### src/rtl/updown_counter.sv
`default_nettype none
// ============================================================================
//  Module      : updown_counter
//  Description : Parametrised up/down counter with synchronous load, a
//                programmable terminal value (max_val), and wrap or saturate
//                behaviour at the limits. Reports terminal count
//                combinationally and emits a registered one-cycle wrap pulse.
//                Optional macro UPDOWN_COUNTER_OVF_CNT_EN adds a 16-bit
//                saturating wrap-event counter output (wrap_cnt).
//  Revision    : 1.0 - initial release
// ============================================================================
module updown_counter #(
    parameter int WIDTH    = 8,
    parameter int RST_VAL  = 0,
    parameter int SATURATE = 0
) (
    input  logic             clk,
    input  logic             rst_n,
    input  logic             enable,
    input  logic             up_dn,
    input  logic             load,
    input  logic [WIDTH-1:0] load_val,
    input  logic [WIDTH-1:0] max_val,
    output logic [WIDTH-1:0] count,
    output logic             at_max,
    output logic             at_zero,
    output logic             wrap
`ifdef UPDOWN_COUNTER_OVF_CNT_EN
    ,
    output logic [15:0]      wrap_cnt
`endif
);

    // Reset value reduced to the counter width.
    localparam logic [WIDTH-1:0] c_rst_val  = WIDTH'(RST_VAL);
    localparam logic [WIDTH-1:0] c_zero     = '0;
    localparam logic [WIDTH-1:0] c_one      = WIDTH'(1);
    localparam bit               c_saturate = (SATURATE != 0);

    logic [WIDTH-1:0] r_count;
    logic             r_wrap;

    logic [WIDTH-1:0] w_load_clamped;
    logic [WIDTH-1:0] w_up_count;
    logic             w_up_wrap;
    logic [WIDTH-1:0] w_dn_count;
    logic             w_dn_wrap;
    logic [WIDTH-1:0] w_count_nxt;
    logic             w_wrap_nxt;
    logic             w_up_terminal;
    logic             w_dn_terminal;

    // A count above max_val (max_val lowered at run time) is treated as the
    // terminal case going up, so ">=" rather than "==" is used here.
    assign w_up_terminal = (r_count >= max_val);
    assign w_dn_terminal = (r_count == c_zero);

    // Load value is clamped into the legal range 0..max_val.
    always_comb begin
        w_load_clamped = load_val;
        if (load_val > max_val) begin
            w_load_clamped = max_val;
        end
    end

    // Next value and wrap flag for an upward step.
    always_comb begin
        w_up_count = r_count + c_one;
        w_up_wrap  = 1'b0;
        if (w_up_terminal) begin
            if (c_saturate) begin
                w_up_count = r_count;
            end else begin
                w_up_count = c_zero;
                w_up_wrap  = 1'b1;
            end
        end
    end

    // Next value and wrap flag for a downward step; a count above max_val
    // simply decrements.
    always_comb begin
        w_dn_count = r_count - c_one;
        w_dn_wrap  = 1'b0;
        if (w_dn_terminal) begin
            if (c_saturate) begin
                w_dn_count = r_count;
            end else begin
                w_dn_count = max_val;
                w_dn_wrap  = 1'b1;
            end
        end
    end

    // Arbitrate load > enable > hold.
    always_comb begin
        w_count_nxt = r_count;
        w_wrap_nxt  = 1'b0;
        if (load) begin
            w_count_nxt = w_load_clamped;
        end else if (enable) begin
            if (up_dn) begin
                w_count_nxt = w_up_count;
                w_wrap_nxt  = w_up_wrap;
            end else begin
                w_count_nxt = w_dn_count;
                w_wrap_nxt  = w_dn_wrap;
            end
        end
    end

    // Count and wrap-pulse registers with asynchronous reset.
    always_ff @(posedge clk or negedge rst_n) begin
        if (!rst_n) begin
            r_count <= c_rst_val;
            r_wrap  <= 1'b0;
        end else begin
            r_count <= w_count_nxt;
            r_wrap  <= w_wrap_nxt;
        end
    end

    assign count   = r_count;
    assign wrap    = r_wrap;
    assign at_max  = (r_count == max_val);
    assign at_zero = (r_count == c_zero);

`ifdef UPDOWN_COUNTER_OVF_CNT_EN
    logic [15:0] r_wrap_cnt;

    // Saturating count of wrap pulses; load clears it.
    always_ff @(posedge clk or negedge rst_n) begin
        if (!rst_n) begin
            r_wrap_cnt <= 16'h0000;
        end else if (load) begin
            r_wrap_cnt <= 16'h0000;
        end else if (r_wrap && (r_wrap_cnt != 16'hFFFF)) begin
            r_wrap_cnt <= r_wrap_cnt + 16'h0001;
        end
    end

    assign wrap_cnt = r_wrap_cnt;
`endif

endmodule
`default_nettype wire

### config.mk
export PLATFORM = ihp-sg13g2
export DESIGN_NAME = updown_counter
export DESIGN_NICKNAME = d
export VERILOG_FILES = /design/src/rtl/updown_counter.sv
export SDC_FILE = /design/constraint.sdc
export NUM_CORES = 1
export LEC_CHECK = 0
export ABC_AREA = 1
export BUFFER_PORTS_ARGS = -buffer_cell sg13g2_buf_2
export CAP_MARGIN = 5
export CORE_AREA = 18 18 81 84
export DETAILED_ROUTE_END_ITERATION = 7
export DIE_AREA = 0 0 99 102
export PLACE_DENSITY = 0.88
export SLEW_MARGIN = 30
export SYNTH_ARGS = -nofsm -noshare
export SYNTH_HDL_FRONTEND = slang
export SYNTH_SLANG_ARGS = --single-unit
### constraint.sdc
create_clock -name clk -period 2.6 [get_ports clk]
set_input_delay 0.26 -clock clk [delete_from_list [all_inputs] [get_ports clk]]
set_output_delay 0.26 -clock clk [all_outputs]
set_load 0.05 [all_outputs]
==> impl_results.md <==
- Final setup vio count: 0
- Share of layout cells above drive strength 1: 0.164
- Min Tclk post-route: 1590 ps
- Global-route usage over all layers: 0.0668
- Worst reg2reg path startpoint: count[1]
- Clk network pwr share: 0.108
- Area growth from synthesis to layout: 15.6%
- Syn nets: 239
- Number of port buffers: 31
- Root Driver: buf_2
- Iter 0 DRT Violations: 87
- Die Area: 10100 um2
- H-tree Lvls: 1
- Xor-xnor portion of the synthesized cell area: 0.0748
- Internal Power: 311 uW
- Synth cell types: 20
- Pin count of the biggest net entering global routing: 9
- Leading area contributor after synthesis: nand2_1
- Io pins: 32
- Area fraction of the dominant cell type after synthesis: 0.252
- Core ar.: 4010 um2
- Via count of the first global-routing pass: 1341
- Simple-gate share of the synthesized area: 0.519
- Peak Freq: 628 MHz
- Crit-path slowest cell: nand3_1
- Sw Share: 0.379
- Initial antenna violation count: 0
- Most common cell in the netlist: nand2_1
- Max clock buf depth: 2
- Crit path DAT: 1330 ps
- CTS tree: done
- Total wire length: 4580 um
- Max-cap violations: 0
- Antenna-violating nets left: 0
- Least-Margin Pin Slew: 262 ps
- Synth top area cells: nand2_1 (25%), dfrbpq_1 (21%), nand3_1 (8.9%)
- DR vias/cell: 5.65
- Slew headroom: 0.895
- Cell Pwr Density: 203 nW/um2
- Tcrit/Tclk final: 0.612
- Post_cts resized: 0
- Max FO, Critical Path: 6
- Dominant synthesized flop cell: dfrbpq_1
- CTS Hold Bufs: 0
- Worst setup SP type: flip-flop
- Layout Nets: 278
- Mapped Area: 2130 um2
- Critical path cell sequence: nor2_2 > nand4_1 > nor2_2 > nand3_1 > inv_1 > buf_2
- Post-CTS Setup Inserts: 0
- Skew-Pair Late Insertion Delay: 160 ps
- Synth cell count leaders: nand2_1 (74), inv_1 (26), nor2_1 (25)
- R2R depth: 8
- DR vias: 1447
- Worst EP required: 2340 ps
- Number of CTS-inserted buffers: 3
- Post-DP Area: 2430 um2
- Final Util: 0.615
- Worst Setup End Kind: output pin
- Total grt overflow: 0
- Gate power share: 0.431
- DP Wirelength: 3880 um
- Mux share of post-synthesis cell area: 0
- First-pass GRT wire length: 7690 um
- Leak: 0.101 uW
- RSZ-0062 raised after global routing: false
- Sequential share of the synthesized area: 0.207
- Max Transition Viols Final: 0
- Inst Count DP: 252
- Compound-Gate Fraction of Synth Area: 0.119
- CTS Sinks: 9
- Flop pwr share: 0.461
- Worst path max stage delay: 250 ps
- Final TNS setup: 0 ps
- Fin. Hold Viols: 0
- Number of remaining DRC errors: 0
- Non-Filler Instances: 256
- Placer Congestion: 0.511
- Largest family of logic cells by synthesized area: simple AND/OR/NAND/NOR gates
- Die height: 102 um
- Pre-Repair DR Iteration Count: 4
- Net Switching: 190 uW
- Slack of the worst reg-to-reg path: 1210 ps
- Hold Path Class: in2async
- DR WL/cell: 17.9 um
- Max-fanout violation count: 0
- Clock Skew: 0.628 ps
- Fin area: 2470 um2
- Cells after synthesis: 218
- Synth Warn #: 1
- Status: finished clean
- Antenna diodes: 0
- Reg-to-Reg End: count[4]
- Synth Register Bits: 9
- Crit path kind: reg2out
- Clk pin slew, worst setup/hold paths: 50 ps
- N_taps: 0
- CP dominant cell by count: nor2_2
- FP Rows: 17
- Avg Cell Area, Syn: 9.79 um2
- Initial Util: 0.532
- Peak VDD IR: 2.18 mV
- Die X: 99 um
[how the worst max path moves through the flow]
stage / slack (ps) / depth (start not counted) / endpoint / start
5_1_grt: 880 / 6 / at_zero / count[1]
6_report: 1010 / 6 / at_zero / count[1]
4_1_cts: 1020 / 6 / at_zero / count[1]
3_3_place_gp: 1200 / 11 / count[5] / max_val[6]
3_5_place_dp: 1160 / 11 / count[5] / max_val[6]
2_1_floorplan: 1150 / 9 / count[0] / count[1]
[placed cells by master (no fill, tap or decap), types with 3 or more instances in the layout]
cell / count
buf_1: 4
o21ai_1: 12
nand2_1: 74
inv_1: 27
dfrbpq_1: 9
buf_2: 34
nor2_1: 25
nand3_1: 21
a21oi_1: 16
inv_2: 3
nand2b_1: 5
xnor2_1: 7
xor2_1: 4
nor2b_1: 5
[cell families (layout without fill, tap and decap cells)]
logic type | after synthesis | in the layout
compound gates | 28 | 28
buf+inv | 30 | 68
simple gates | 140 | 140
flops | 9 | 9
xor+xnor | 11 | 11
[routing by layer]
layer / global-route usage / wire length (um)
Metal5: 0 / 0
Metal4: 0 / 304
Metal3: 0.0955 / 1980
Metal2: 0.180 / 2290
[final cells by class]
cell class	instances	area, um2
fillers	262	1540
multi-input cells	179	1520
flip-flops and latches	9	441
repair buffers	35	310
inverters	29	163
clock buffers	3	27.2
clock inverters	1	5.44
[critical path: cells and delay by family, from the launching register on]
family	cells	cell delay (ps)
buffers and inverters	2	270
DFF	1	240
and+or+nand+nor	4	670
[state kept, by name, summed over array words and instances, names as in the netlist]
signal,count
count,8
wrap,1
[per-stage QoR]
| stage | hold WS, ps | setup WS (ps) | total power [uW] |
|---|---|---|---|
| after floorplan | 357 | 1150 | 384 |
| after global placement | 378 | 1200 | 444 |
| after detailed placement | 388 | 1160 | 448 |
| after CTS | 259 | 1020 | 501 |
| after global routing | 253 | 881 | 536 |
| final | 260 | 1010 | 501 |
[power by group through the flow]
stage                     combinational (uW)  sequential [uW]  clock (uW)
after floorplan                          122              262           0
after CTS                                215              231        54.5
after global placement                   211              234           0
after global routing                     242              234        60.1
final                                    216              231        54.0
after detailed placement                 215              233           0
No activity file was read; power rests on OpenSTA's default activity.
